**src/rtl/lcd_pkg.sv**
```systemverilog
// Shared types and constants for the HD44780 write-only LCD sequencer:
// FSM states, byte payload, command codes and the power-up init ROM.
package lcd_pkg;

  localparam int unsigned INIT_LEN  = 5;
  localparam int unsigned ROM_IDX_W = 3;

  localparam logic [7:0] CMD_CLEAR     = 8'h01;
  localparam logic [7:0] CMD_HOME      = 8'h02;
  localparam logic [7:0] CMD_FUNC_8B2L = 8'h38;
  localparam logic [7:0] CMD_DISP_ON   = 8'h0C;
  localparam logic [7:0] CMD_ENTRY_INC = 8'h06;

  typedef enum logic [2:0] {
    ST_PWRUP,
    ST_INIT,
    ST_LOAD,
    ST_SETUP,
    ST_EN_HI,
    ST_WAIT,
    ST_IDLE
  } lcd_state_t;

  typedef struct packed {
    logic       rs;
    logic [7:0] data;
  } lcd_byte_t;

  function automatic logic [7:0] init_rom(input logic [ROM_IDX_W-1:0] idx);
    case (idx)
      3'd0:    return CMD_FUNC_8B2L;
      3'd1:    return CMD_FUNC_8B2L;
      3'd2:    return CMD_DISP_ON;
      3'd3:    return CMD_CLEAR;
      default: return CMD_ENTRY_INC;
    endcase
  endfunction

  // Clear (0x01) and return-home (0x02/0x03) need the long execution wait.
  function automatic logic is_slow_cmd(input lcd_byte_t b);
    return (!b.rs) && (b.data[7:2] == 6'd0);
  endfunction

endpackage

```
**src/rtl/lcd_delay_counter.sv**
```systemverilog
// Loadable down-counter; done_c flags the last cycle of a loaded interval
// so that a load of N keeps the owning state active for exactly N cycles.
module lcd_delay_counter #(
  parameter int unsigned CNT_W   = 20,
  parameter int unsigned RST_VAL = 1
) (
  input  logic             clk,
  input  logic             rst,
  input  logic             load,
  input  logic [CNT_W-1:0] load_val,
  output logic             done_c
);

  logic [CNT_W-1:0] cnt;

  always_ff @(posedge clk or posedge rst) begin
    if (rst) begin
      cnt <= CNT_W'(RST_VAL);
    end else if (load) begin
      cnt <= load_val;
    end else if (cnt != '0) begin
      cnt <= cnt - CNT_W'(1);
    end
  end

  assign done_c = (cnt == CNT_W'(1));

endmodule

```
**src/rtl/lcd_hd44780_ctrl.sv**
```systemverilog
// HD44780 16x2 LCD write sequencer: power-up wait, fixed init sequence, then
// host bytes with setup / enable-pulse / execution-wait timing.
module lcd_hd44780_ctrl
  import lcd_pkg::*;
#(
  parameter int unsigned SETUP_CYC      = 4,
  parameter int unsigned EN_HIGH_CYC    = 25,
  parameter int unsigned CMD_WAIT_CYC   = 2500,
  parameter int unsigned CLEAR_WAIT_CYC = 82000,
  parameter int unsigned PWRUP_WAIT_CYC = 750000,
  parameter int unsigned CNT_W          = 20
) (
  input  logic       ref_clk_clk,
  input  logic       ref_reset_reset,
  input  logic       wr_valid,
  output logic       wr_ready,
  input  logic       wr_rs,
  input  logic [7:0] wr_data,
  input  logic       bl_en,
  output logic       init_done,
  output logic       busy,
  output logic [7:0] lcd_data,
  output logic       lcd_en,
  output logic       lcd_rs,
  output logic       lcd_rw,
  output logic       lcd_on,
  output logic       lcd_blon
);

  if (SETUP_CYC < 1 || EN_HIGH_CYC < 1 || CMD_WAIT_CYC < 1 ||
      CLEAR_WAIT_CYC < 1 || PWRUP_WAIT_CYC < 1) begin : g_bad_zero
    $error("lcd_hd44780_ctrl: all timing parameters must be >= 1");
  end
  if ((64'(PWRUP_WAIT_CYC) >> CNT_W) != 0 || (64'(CLEAR_WAIT_CYC) >> CNT_W) != 0 ||
      (64'(CMD_WAIT_CYC) >> CNT_W) != 0) begin : g_bad_width
    $error("lcd_hd44780_ctrl: CNT_W too small for the configured waits");
  end

  lcd_state_t               state, next_state;
  lcd_byte_t                byte_q, byte_d;
  logic [ROM_IDX_W-1:0]     rom_idx, rom_idx_d;
  logic                     init_done_d;
  logic                     cnt_load;
  logic [CNT_W-1:0]         cnt_val;
  logic                     cnt_done_c;
  logic                     accept_c;

  assign accept_c = (state == ST_IDLE) && wr_valid && wr_ready;

  lcd_delay_counter #(
    .CNT_W   (CNT_W),
    .RST_VAL (PWRUP_WAIT_CYC)
  ) u_delay (
    .clk      (ref_clk_clk),
    .rst      (ref_reset_reset),
    .load     (cnt_load),
    .load_val (cnt_val),
    .done_c   (cnt_done_c)
  );

  // State and registered outputs.
  always_ff @(posedge ref_clk_clk or posedge ref_reset_reset) begin
    if (ref_reset_reset) begin
      state     <= ST_PWRUP;
      byte_q    <= '0;
      rom_idx   <= '0;
      init_done <= 1'b0;
      lcd_en    <= 1'b0;
      wr_ready  <= 1'b0;
      busy      <= 1'b1;
      lcd_on    <= 1'b0;
      lcd_blon  <= 1'b0;
    end else begin
      state     <= next_state;
      byte_q    <= byte_d;
      rom_idx   <= rom_idx_d;
      init_done <= init_done_d;
      lcd_en    <= (next_state == ST_EN_HI);
      wr_ready  <= (next_state == ST_IDLE);
      busy      <= (next_state != ST_IDLE);
      lcd_on    <= 1'b1;
      lcd_blon  <= bl_en;
    end
  end

  // Next-state logic.
  always_comb begin
    next_state = state;
    case (state)
      ST_PWRUP: if (cnt_done_c) next_state = ST_INIT;
      ST_INIT:  next_state = ST_SETUP;
      ST_LOAD:  next_state = ST_SETUP;
      ST_SETUP: if (cnt_done_c) next_state = ST_EN_HI;
      ST_EN_HI: if (cnt_done_c) next_state = ST_WAIT;
      ST_WAIT: begin
        if (cnt_done_c) begin
          if (!init_done && rom_idx != ROM_IDX_W'(INIT_LEN - 1)) next_state = ST_INIT;
          else                                                  next_state = ST_IDLE;
        end
      end
      ST_IDLE:  if (accept_c) next_state = ST_LOAD;
      default:  next_state = ST_PWRUP;
    endcase
  end

  // Counter loads and datapath updates; the LOAD state gives host bytes the
  // same one-cycle lead-in that INIT gives ROM bytes.
  always_comb begin
    cnt_load    = 1'b0;
    cnt_val     = '0;
    byte_d      = byte_q;
    rom_idx_d   = rom_idx;
    init_done_d = init_done;
    case (state)
      ST_INIT: begin
        byte_d   = '{rs: 1'b0, data: init_rom(rom_idx)};
        cnt_load = 1'b1;
        cnt_val  = CNT_W'(SETUP_CYC);
      end
      ST_LOAD: begin
        cnt_load = 1'b1;
        cnt_val  = CNT_W'(SETUP_CYC);
      end
      ST_SETUP: begin
        if (cnt_done_c) begin
          cnt_load = 1'b1;
          cnt_val  = CNT_W'(EN_HIGH_CYC);
        end
      end
      ST_EN_HI: begin
        if (cnt_done_c) begin
          cnt_load = 1'b1;
          cnt_val  = is_slow_cmd(byte_q) ? CNT_W'(CLEAR_WAIT_CYC) : CNT_W'(CMD_WAIT_CYC);
        end
      end
      ST_WAIT: begin
        if (cnt_done_c && !init_done) begin
          if (rom_idx == ROM_IDX_W'(INIT_LEN - 1)) init_done_d = 1'b1;
          else                                    rom_idx_d   = rom_idx + ROM_IDX_W'(1);
        end
      end
      ST_IDLE: begin
        if (accept_c) byte_d = '{rs: wr_rs, data: wr_data};
      end
      default: ;
    endcase
  end

  assign lcd_data = byte_q.data;
  assign lcd_rs   = byte_q.rs;
  assign lcd_rw   = 1'b0;

endmodule

```
**config.mk**
```make
export PLATFORM = ihp-sg13g2
export DESIGN_NAME = lcd_hd44780_ctrl
export DESIGN_NICKNAME = d
export VERILOG_FILES = /design/src/rtl/lcd_pkg.sv /design/src/rtl/lcd_delay_counter.sv /design/src/rtl/lcd_hd44780_ctrl.sv
export SDC_FILE = /design/constraint.sdc
export NUM_CORES = 1
export LEC_CHECK = 0
export BUFFER_PORTS_ARGS = -buffer_cell sg13g2_buf_2
export CORE_AREA = 24 24 166 113
export CTS_CLUSTER_DIAMETER = 40
export DETAILED_ROUTE_END_ITERATION = 7
export DIE_AREA = 0 0 190 137
export PLACE_DENSITY = 0.61
export SYNTH_ARGS = -nofsm -noshare
export SYNTH_HDL_FRONTEND = slang
export SYNTH_SLANG_ARGS = --single-unit
```
**constraint.sdc**
```tcl
create_clock -name ref_clk_clk -period 1.57 [get_ports ref_clk_clk]
set_input_delay 0.314 -clock ref_clk_clk [delete_from_list [all_inputs] [get_ports ref_clk_clk]]
set_output_delay 0.314 -clock ref_clk_clk [all_outputs]
set_load 0.02 [all_outputs]
```
==> results.md, run 1 <==
- Layout fillers: 762
- First-pass GRT wire length: around 12 mm
- Antenna diode count: 0
- Die Y: between 100 and 150 um
- Synth Instances: 258
- Metal2 wire length: between 3 and 4 mm
- Yosys cell types: 35
- Maximum VDD drop: 8.78 mV
- DRC Markers: 0
- Routed vias/inst: around 6.2
- Pre-antenna DRT Iters: 4
- H-tree Lvls: 3
- Max Cap Viol: 0
- Post-synth top area share: 48.7%
- Total number of vias: 1,958
- Flop pwr share: 64.7%
- CP Cell Sequence: and3_2 > nand3_1 > nor3_2 > buf_2 > a21oi_1 > nor3_1 > o21ai_1
- FF+latch count, synth: 41
- First DRT Iteration DRCs: 66
- Min-delay worst type: primary input to flip-flop
- Count of final setup violators: 0
- Largest net degree at the start of global routing: 9
- Req. time, crit path: 1600 ps
- Routed length per instance: between 20 and 25 um
- Clock-pin slew on the worst setup and hold paths: 30 ps
- Tap Count: 0
- Initial antenna violation count: 0
- Mean post-synth cell area: 16.0 sq um
- Final GP Congestion: 0.482
- Max-fanout violation count: 0
- Placed cells: between 200 and 300
- Die Footprint: 26,000 sq um
- WS Path Type: flip-flop to flip-flop
- Status: completed
- Worst EP arrival: 1510 ps
- Finished Layout Cells: 316
- Core box area: 11,800 sq um
- PortBufs: 27
- Total congestion overflow: 0
- Starting density of the core: between 30% and 40%
- Post-route minimum period: roughly 1500 ps
- Layout cell share with drive strength beyond 1: between 10% and 20%
- Metal4 WL: 91 um
- Slew headroom: 85.6%
- Clk_skew: ~3.1 ps
- RSZ-0062 raised after global routing: yes
- Syn Nets: 271
- Synth-to-layout area growth: 14.2%
- Leading post-synthesis cells by cell area: dfrbpq_1 49%, a21oi_1 5.1%, o21ai_1 4.8%
- Fmax: 677 MHz
- Die span in x: 190 um
- CP max stage delay: ~220 ps
- Netlist Area Pre-Place: around 4100 sq um
- Main flop type after synthesis: dfrbpq_1
- Slew Limit Fails: 0
- Comb pwr share: 1.6%
- CTS Sinks: 41
- Metal3 Routed Length: 4.21 mm
- CTS Buf Count: 9
- Vias in the first global route: 2,041
- CTS root buffer: buf_8
- Startpoint type of the worst setup path: flip-flop
- ANT nets after route: 0
- Crit. End Element: flip-flop
- Row count: 22
- Place WS: roughly 110 ps
- Total Power: 2.13 mW
- Final Cycle Share: 94.1%
- Switching Power: 304 uW
- Ys Warns: 1
- Total track usage: roughly 4.1%
- Total I/O pin count: 29
- Pint: 1.83 mW
- Clock Latency Late Sink: 170 ps
- Hold WS: between 200 and 250 ps
- Critical-path top delay cell: dfrbpq_1
- Clk buf depth: 2
- PwrDens: between 400 and 500 nW/um^2
- Dpl hpwl: 6.32 mm
- Worst-path maximum fanout: 8
- Synth area leader: dfrbpq_1
- Leak pwr: 459 nW
- Seq/Total Area, Yosys: approximately 50%
- Switching power share of the total: 14.2%
- Fin. Hold Viols: 0
- Worst-margin pin slew: 362 ps
- Power share of the clock group: 33.6%
- Nets@finish: 324
- Final WS setup: 92.4 ps
- CTS tree: built
- Total routed wirelength: slightly below 8 mm
==> state kept, by name, indices dropped and copies added, names as in the netlist <==
register	flops
lcd_on	1
rom_idx	3
state	3
init_done	1
lcd_en	1
busy	1
u_delay.cnt	20
lcd_data	8
lcd_rs	1
wr_ready	1
lcd_blon	1
==> placed cells by master, fill, tap and decap left out, types with 2 or more instances in the layout <==
cell and instances:
dfrbpq_1 41, buf_2 31, nor2_1 26, a21oi_1 23, buf_1 23, o21ai_1 22, inv_1 21, nand2_1 16
nand3_1 14, nor3_1 11, xnor2_1 10, buf_8 10, nand4_1 8, nor2b_1 7, and2_1 6, xor2_1 6
nor3_2 5, nor4_1 5, nand2b_1 5, or4_1 3, nand3b_1 3, mux2_1 3, a221oi_1 2, or2_1 2
a21o_1 2, or3_1 2
==> cell families (layout without fill, tap and decap cells) <==
family	Yosys count	count (layout)	synth area share [%]
multiplexers	3	3	1.32
AO/OA/AOI/OAI	49	49	11.2
flip-flops	41	41	48.7
other	2	2	0.352
AND/OR/NAND/NOR	119	119	27.4
XOR/XNOR	16	16	5.63
buffers and inverters	28	86	5.45
==> worst paths after layout <==
path | startpoint | to | slack [ps] | depth (start not counted)
setup reg to reg | u_delay.cnt[14] | u_delay.cnt[4] | 90 | 7
max in group asynchronous | ref_reset_reset | lcd_blon | 710 | 4
setup / recovery | u_delay.cnt[14] | u_delay.cnt[4] | 90 | 7
hold / removal | bl_en | lcd_blon | 230 | 1
min in group asynchronous | ref_reset_reset | u_delay.cnt[5] | 520 | 2
hold reg to reg | lcd_data[6] | lcd_data[6] | 310 | 2
==> metal layers <==
layer / share of wire [%] / global-route usage, %
Metal2: 45 / 8.28
Metal3: 54 / 8.23
Metal4: 1.2 / 0
Metal5: 0.025 / 0
==> power by group through the flow <==
stage | sequential, mW | clock [mW] | combinational (mW)
after floorplan | 1.40 | 0 | 0.0112
after global placement | 1.39 | 0 | 0.0347
after detailed placement | 1.39 | 0 | 0.0350
after CTS | 1.38 | 0.729 | 0.0352
after global routing | 1.38 | 0.775 | 0.0381
final | 1.38 | 0.718 | 0.0344
==> per-stage QoR <==
step	cell area [sq um]	utilization [%]	TNS [ps]
after floorplan	4130	-	0
after global placement	4440	37.7	0
after detailed placement	4440	37.7	0
after CTS	4690	39.8	0
after global routing	4710	40.0	-9.50
final	4710	40.0	0
==> critical path: cells and delay by family (launching register included) <==
kind                   cells  cell delay, ps
and+or+nand+nor            4             750
AOI/OAI and AO/OA          2             190
DFF                        1             220
buffers and inverters      1             180
==> layout make-up <==
cell class              count  area, sq um  share of cell area, %
tie cells                   2         14.5                  0.308
inverters                  14         76.2                   1.62
repair buffers             56          486                   10.3
multi-input cells         187         1880                   39.8
clock buffers               9          212                   4.50
clock inverters             7         38.1                  0.808
flip-flops and latches     41         2010                   42.6
==> cells in the mapped netlist, types with 2 or more instances <==
cell	count
or3_1	2
nand3_1	14
nor3_2	5
or2_1	2
mux2_1	3
dfrbpq_1	41
nor4_1	5
nand3b_1	3
nor3_1	11
a21oi_1	23
xor2_1	6
nand2_1	16
nor2b_1	7
inv_1	14
o21ai_1	22
buf_2	4
buf_1	7
buf_8	2
nor2_1	26
a21o_1	2
a221oi_1	2
or4_1	3
xnor2_1	10
nand4_1	8
nand2b_1	5
and2_1	6
==> timing repair <==
action | in CTS | in global routing
gates resized for setup | 0 | 0
hold buffers | 0 | 0
setup buffers | 0 | 3
setup endpoints to repair | 0 | 8
Note: power is estimated with default switching activity, not from simulation.
==> run 2, diff against run 1 <==
--- a/config.mk
+++ b/config.mk
@@ -6,11 +6,11 @@
 export NUM_CORES = 1
 export LEC_CHECK = 0
 export BUFFER_PORTS_ARGS = -buffer_cell sg13g2_buf_2
-export CORE_AREA = 24 24 166 113
+export CORE_AREA = 24 24 134 94
 export CTS_CLUSTER_DIAMETER = 40
 export DETAILED_ROUTE_END_ITERATION = 7
-export DIE_AREA = 0 0 190 137
-export PLACE_DENSITY = 0.61
+export DIE_AREA = 0 0 158 118
+export PLACE_DENSITY_LB_ADDON = 0.2
 export SYNTH_ARGS = -nofsm -noshare
 export SYNTH_HDL_FRONTEND = slang
 export SYNTH_SLANG_ARGS = --single-unit
==> run 2 against run 1 <==
Effect of this change: die area decreased by 28%; global-route usage is 1.9 points higher; final area decreased by 0.96%; combinational power down 1%; via count increased by 0.61%; total power fell by 12%; count of clock-buffer cells in the layout unchanged; cell count up 0.95%; wire length increased by 0.15%; clock skew increased by 3.3 ps; setup slack improved by 15 ps; sequential power about the same.
==> results.md, run 2 (synthesis results as in run 1) <==
- Design area: 4670 sq um (was 4710 sq um)
- Final Cycle Share: 93.2% (was 94.1%)
- Startpoint type of the worst setup path: flip-flop (unchanged)
- Max-fanout violation count: 0 (unchanged)
- Total Power: 1.89 mW (was 2.13 mW)
- Switching Power: 272 uW (was 304 uW)
- Final WS setup: 107 ps (was 92.4 ps)
- Placed cells: 298 (was 297)
- Maximum VDD drop: 4.17 mV (was 8.78 mV)
- Final GP Congestion: 0.470 (was 0.482)
- Req. time, crit path: 1650 ps (was 1600 ps)
- Total I/O pin count: 29 (unchanged)
- WS Path Type: flip-flop to flip-flop (unchanged)
- CTS Sinks: 41 (unchanged)
- Placed inst area: 4460 sq um (was 4440 sq um)
- First DRT Iteration DRCs: 144 (was 66)
- Leak pwr: 170 nW (was 459 nW)
- Dpl hpwl: 6.12 mm (was 6.32 mm)
- Vias in the first global route: 2,037 (was 2,041)
- CTS root buffer: buf_4 (was buf_8)
- Total track usage: 6.03% (was 4.14%)
- Biggest register: u_delay.cnt (unchanged)
- Hold WS: 168 ps (was 235 ps)
- Clk buf depth: 2 (unchanged)
- Initial antenna violation count: 0 (unchanged)
- Largest register FFs: 20 (unchanged)
- PortBufs: 27 (unchanged)
- Routed vias/inst: 6.18 (was 6.20)
- Count of final setup violators: 0 (unchanged)
- CTS tree: built (unchanged)
- DRC Markers: 0 (unchanged)
- Pint: 1.61 mW (was 1.83 mW)
- Clock-pin slew on the worst setup and hold paths: 40 ps (was 30 ps)
- Die Y: 118 um (was 137 um)
- Power share of the clock group: 25.2% (was 33.6%)
- Clock Latency Late Sink: 230 ps (was 170 ps)
- Switching power share of the total: 14.4% (was 14.2%)
- Synth-to-layout area growth: 13.1% (was 14.2%)
- Comb pwr share: 1.8% (was 1.6%)
- Worst-margin pin slew: 367 ps (was 362 ps)
- CTS Buf Count: 9 (unchanged)
- Routed length per instance: 24.6 um (was 24.8 um)
- Slew Limit Fails: 0 (unchanged)
- First-pass GRT wire length: 12.6 mm (was 12.4 mm)
- Worst-path maximum fanout: 4 (was 8)
- Die Footprint: 18,600 sq um (was 26,000 sq um)
- Most common cell after layout, fill and taps aside: dfrbpq_1 (unchanged)
- Total routed wirelength: 7.86 mm (was 7.85 mm)
- Layout cell share with drive strength beyond 1: 16.9% (was 16.1%)
- Metal3 Routed Length: 4.08 mm (was 4.21 mm)
- Largest net degree at the start of global routing: 9 (unchanged)
- H-tree Lvls: 3 (unchanged)
- Clk_skew: 6.47 ps (was 3.15 ps)
- Sum Neg Setup Slack: 0 ps (unchanged)
- Min-delay worst type: primary input to flip-flop (unchanged)
- Pre-antenna DRT Iters: 4 (unchanged)
- ANT nets after route: 0 (unchanged)
- Fin. Hold Viols: 0 (unchanged)
- Metal2 wire length: 3.66 mm (was 3.55 mm)
- Total number of vias: 1,970 (was 1,958)
- Most frequent cells in the layout: 41 x dfrbpq_1, 34 x buf_2, 26 x nor2_1 (was 41 x dfrbpq_1, 31 x buf_2, 26 x nor2_1)
- Tap Count: 0 (unchanged)
- Layout fillers: 373 (was 762)
- R2R setup slack: 110 ps (was 90 ps)
- Crit. End Element: flip-flop (unchanged)
- Nets@finish: 327 (was 324)
- Starting density of the core: 58.4% (was 35.0%)
- Place WS: 130 ps (was 113 ps)
- Row count: 17 (was 22)
- PwrDens: 404 nW/um^2 (was 453 nW/um^2)
- Finished Layout Cells: 319 (was 316)
- Antenna diode count: 0 (unchanged)
- RSZ-0062 raised after global routing: no (was yes)
- Core box area: 7060 sq um (was 11,800 sq um)
- Metal4 WL: 102 um (was 91 um)
- Worst EP arrival: 1540 ps (was 1510 ps)
- Total congestion overflow: 0 (unchanged)
- Flop pwr share: 73.0% (was 64.7%)
- Max Cap Viol: 0 (unchanged)
- Fmax: 684 MHz (was 677 MHz)
- Status: completed (unchanged)
- Final Core Density: 66.1% (was 40.0%)
- Slew headroom: 85.4% (was 85.6%)
- Die span in x: 158 um (was 190 um)
- Hold buffers post-CTS: 0 (unchanged)
- Post-route minimum period: 1460 ps (was 1480 ps)
==> run 2: worst max-delay path, cell delays in order (launching register included) <==
cell and delay, ps:
dfrbpq_1 240, and3_2 200, nand4_1 190, nor4_1 270, nand3_1 160, and2_1 120, a21oi_1 140
==> run 2: timing repair <==
item                       in CTS  in global routing
gates resized for setup         0                  1
setup buffers                   0                  5
setup endpoints to repair       0                  5
==> run 2: cell type report <==
class	instances	area (sq um)	share of cell area, %
clock buffer	9	131	2.80
clock inverter	7	38.1	0.816
inverter	14	76.2	1.63
multi-input combinational	187	1880	40.2
sequential	41	2010	43.0
tie	2	14.5	0.311
timing repair buffer	59	523	11.2
==> run 2: path summary, 6_finish.rpt <==
path / from / endpoint / depth (start not counted)
max in group asynchronous: ref_reset_reset / u_delay.cnt[2] / 3
worst min register to register: lcd_rs / lcd_rs / 2
worst min-delay path: bl_en / lcd_blon / 1
worst max-delay path: u_delay.cnt[13] / u_delay.cnt[2] / 6
worst max register to register: u_delay.cnt[13] / u_delay.cnt[2] / 6
min in group asynchronous: ref_reset_reset / u_delay.cnt[15] / 2
==> run 2: per-layer routing <==
metal	vias up	track usage (%)	part of all wire [%]
Metal1	1037	-	-
Metal2	906	12.7	47
Metal3	25	11.4	52
Metal4	2	0.0242	1.3
Metal5	-	0	0.20
==> run 2: power groups by stage <==
stage / clock network (mW) / logic, mW / registers [mW]
after global routing: 0.528 / 0.0374 / 1.37
after detailed placement: 0 / 0.0341 / 1.39
after CTS: 0.485 / 0.0343 / 1.38
final: 0.475 / 0.0339 / 1.38
after global placement: 0 / 0.0344 / 1.39
after floorplan: 0 / 0.0112 / 1.40
==> run 3, diff against run 2 <==
--- a/config.mk
+++ b/config.mk
@@ -6,10 +6,11 @@
 export NUM_CORES = 1
 export LEC_CHECK = 0
 export BUFFER_PORTS_ARGS = -buffer_cell sg13g2_buf_2
-export CORE_AREA = 24 24 134 94
+export CORE_AREA = 24 24 133 93
+export CTS_BUF_LIST = sg13g2_buf_8
 export CTS_CLUSTER_DIAMETER = 40
 export DETAILED_ROUTE_END_ITERATION = 7
-export DIE_AREA = 0 0 158 118
+export DIE_AREA = 0 0 157 117
 export PLACE_DENSITY_LB_ADDON = 0.2
 export SYNTH_ARGS = -nofsm -noshare
 export SYNTH_HDL_FRONTEND = slang
==> run 3 against run 2 <==
Effect of this change: sequential share of layout area is 0.45 points lower; worst hold slack better by 64 ps; largest cell class unchanged; die area down 1.5%; non-clock buffer count down 4; clock skew is 2.7 ps lower; via count fell by 1.2%.
==> results.md, run 3 (synthesis results as in run 1) <==
- Clock Latency Late Sink: 170 ps (was 230 ps)
- ANT nets after route: 0 (unchanged)
- Sum Neg Setup Slack: 0 ps (unchanged)
- Min-delay worst type: primary input to flip-flop (unchanged)
- First-pass GRT wire length: 12.5 mm (was 12.6 mm)
- Count of final setup violators: 0 (unchanged)
- CTS root buffer: buf_8 (was buf_4)
- Core box area: 7000 sq um (was 7060 sq um)
- Reg-to-reg endpoint: u_delay.cnt[16] (was u_delay.cnt[2])
- H-tree Lvls: 3 (unchanged)
- Max Cap Viol: 0 (unchanged)
- CP max stage delay: 230 ps (was 270 ps)
- Worst-margin pin slew: 366 ps (was 367 ps)
- RSZ-0062 raised after global routing: no (unchanged)
- Hold EP: lcd_blon (unchanged)
- Metal3 Routed Length: 4.00 mm (was 4.08 mm)
- R2R depth: 7 (was 6)
- Req. time, crit path: 1620 ps (was 1650 ps)
- Slew Limit Fails: 0 (unchanged)
- PwrDens: 453 nW/um^2 (was 404 nW/um^2)
- DRC Markers: 0 (unchanged)
- Routed vias/inst: 6.18 (about the same)
- First DRT Iteration DRCs: 133 (was 144)
- PortBufs: 27 (unchanged)
- Row count: 17 (unchanged)
- Total routed wirelength: 7.82 mm (was 7.86 mm)
- Nets@finish: 323 (was 327)
- Die Y: 117 um (was 118 um)
- CP Cell Sequence: nor2b_1 > nand4_1 > nor4_1 > nand3b_1 > buf_1 > nor3_1 > nor2_1 (was and3_2 > nand4_1 > nor4_1 > nand3_1 > and2_1 > a21oi_1)
- Worst EP arrival: 1510 ps (was 1540 ps)
- Biggest register: u_delay.cnt (unchanged)
- Maximum VDD drop: 6.30 mV (was 4.17 mV)
- Final Cycle Share: 93.2% (about the same)
- Final GP Congestion: 0.493 (was 0.470)
- Post-CTS setup buffers: 0 (unchanged)
- Antenna diode count: 0 (unchanged)
- Dpl hpwl: 6.21 mm (was 6.12 mm)
- Slew headroom: 85.4% (about the same)
- Critical-path top delay cell: nor4_1 (unchanged)
- CTS tree: built (unchanged)
- Total congestion overflow: 0 (unchanged)
- Tap Count: 0 (unchanged)
- Clk buf depth: 2 (unchanged)
- Metal2 wire length: 3.66 mm (about the same)
- Design area: 4720 sq um (was 4670 sq um)
- Post-cts sizing count: 0 (unchanged)
- Reg2reg start: u_delay.cnt[19] (was u_delay.cnt[13])
- Final WS setup: 107 ps (about the same)
- Clk_skew: 3.77 ps (was 6.47 ps)
- WS Path Type: flip-flop to flip-flop (unchanged)
- Placed cells: 297 (was 298)
- CTS Sinks: 41 (unchanged)
- Die Footprint: 18,400 sq um (was 18,600 sq um)
- Metal4 WL: 136 um (was 102 um)
- Placed inst area: 4440 sq um (was 4460 sq um)
- Worst-path maximum fanout: 8 (was 4)
- Hold WS: 232 ps (was 168 ps)
- Fin. Hold Viols: 0 (unchanged)
- Leak pwr: 171 nW (was 170 nW)
- Clock-pin slew on the worst setup and hold paths: 30 ps (was 40 ps)
- Post-route minimum period: 1460 ps (about the same)
- Total number of vias: 1,946 (was 1,970)
- Starting density of the core: 58.9% (was 58.4%)
- Fmax: 683 MHz (was 684 MHz)
- Die span in x: 157 um (was 158 um)
- Vias in the first global route: 2,045 (was 2,037)
- Max-fanout violation count: 0 (unchanged)
- Routed length per instance: 24.8 um (was 24.6 um)
- Most frequent cells in the layout: 41 x dfrbpq_1, 28 x buf_2, 26 x nor2_1 (was 41 x dfrbpq_1, 34 x buf_2, 26 x nor2_1)
- Largest net degree at the start of global routing: 9 (unchanged)
- Layout cell share with drive strength beyond 1: 15.6% (was 16.9%)
- R2R setup slack: 110 ps (about the same)
- Worst Hold Path Cells: 1 (unchanged)
- Place WS: 85.3 ps (was 130 ps)
- Total track usage: 6.04% (was 6.03%)
- Largest register FFs: 20 (unchanged)
- Crit. End Element: flip-flop (unchanged)
- Min-delay src: bl_en (unchanged)
- Startpoint type of the worst setup path: flip-flop (unchanged)
- Initial antenna violation count: 0 (unchanged)
- Total I/O pin count: 29 (unchanged)
- Most common cell after layout, fill and taps aside: dfrbpq_1 (unchanged)
- Finished Layout Cells: 315 (was 319)
- Pre-antenna DRT Iters: 4 (unchanged)
- Synth-to-layout area growth: 14.3% (was 13.1%)
- Status: completed (unchanged)
- CTS Buf Count: 9 (unchanged)
- Hold buffers post-CTS: 0 (unchanged)
==> run 3: cell types whose count changed in the layout (fill, tap and decap cells not counted), sizes merged <==
cell,before,now
buf,68,64
==> run 3: area by class of cell <==
class	count	area [sq um]
Multi-Input combinational cell	187	1880
Timing Repair Buffer	55	490
Sequential cell	41	2010
Inverter	14	76.2
Tie cell	2	14.5
Fill cell	336	2280
Clock inverter	7	38.1
Clock buffer	9	212
==> run 3: how the worst max path moves through the flow <==
stage                               start  slack (ps)         endpoint  cells past startpoint
after CTS                 u_delay.cnt[19]          90  u_delay.cnt[16]                      7
after global placement    u_delay.cnt[19]         150  u_delay.cnt[16]                      7
after detailed placement  u_delay.cnt[19]          90  u_delay.cnt[16]                      7
after floorplan           ref_reset_reset         330             busy                      1
after global routing      u_delay.cnt[19]          20  u_delay.cnt[16]                      7
final                     u_delay.cnt[19]         110  u_delay.cnt[16]                      7
==> run 3: where the power goes <==
part | internal [mW] | switching, mW
registers | 1.38 | 0.000469
clock network | 0.434 | 0.285
logic | 0.0148 | 0.0205
==> run 3: stage by stage <==
stage | total power [mW] | util, %
detailed placement | 1.43 | 63.4
CTS | 2.15 | 66.9
global route | 2.20 | 67.4
floorplan | 1.41 | -
finish | 2.14 | 67.4
global placement | 1.43 | 63.4
==> run 3: per-layer routing <==
layer / share of wire [%] / track usage (%) / vias up
Metal4: 1.7 / 0 / 4
Metal3: 51 / 11.5 / 36
Metal2: 47 / 12.7 / 876
Metal5: 0.26 / 0 / -
Metal1: - / - / 1030
==> run 3: critical path, delay by kind of cell (launching register included) <==
kind / cells / cell delay (ps)
buf+inv: 1 / 180
flops: 1 / 180
simple gates: 6 / 980
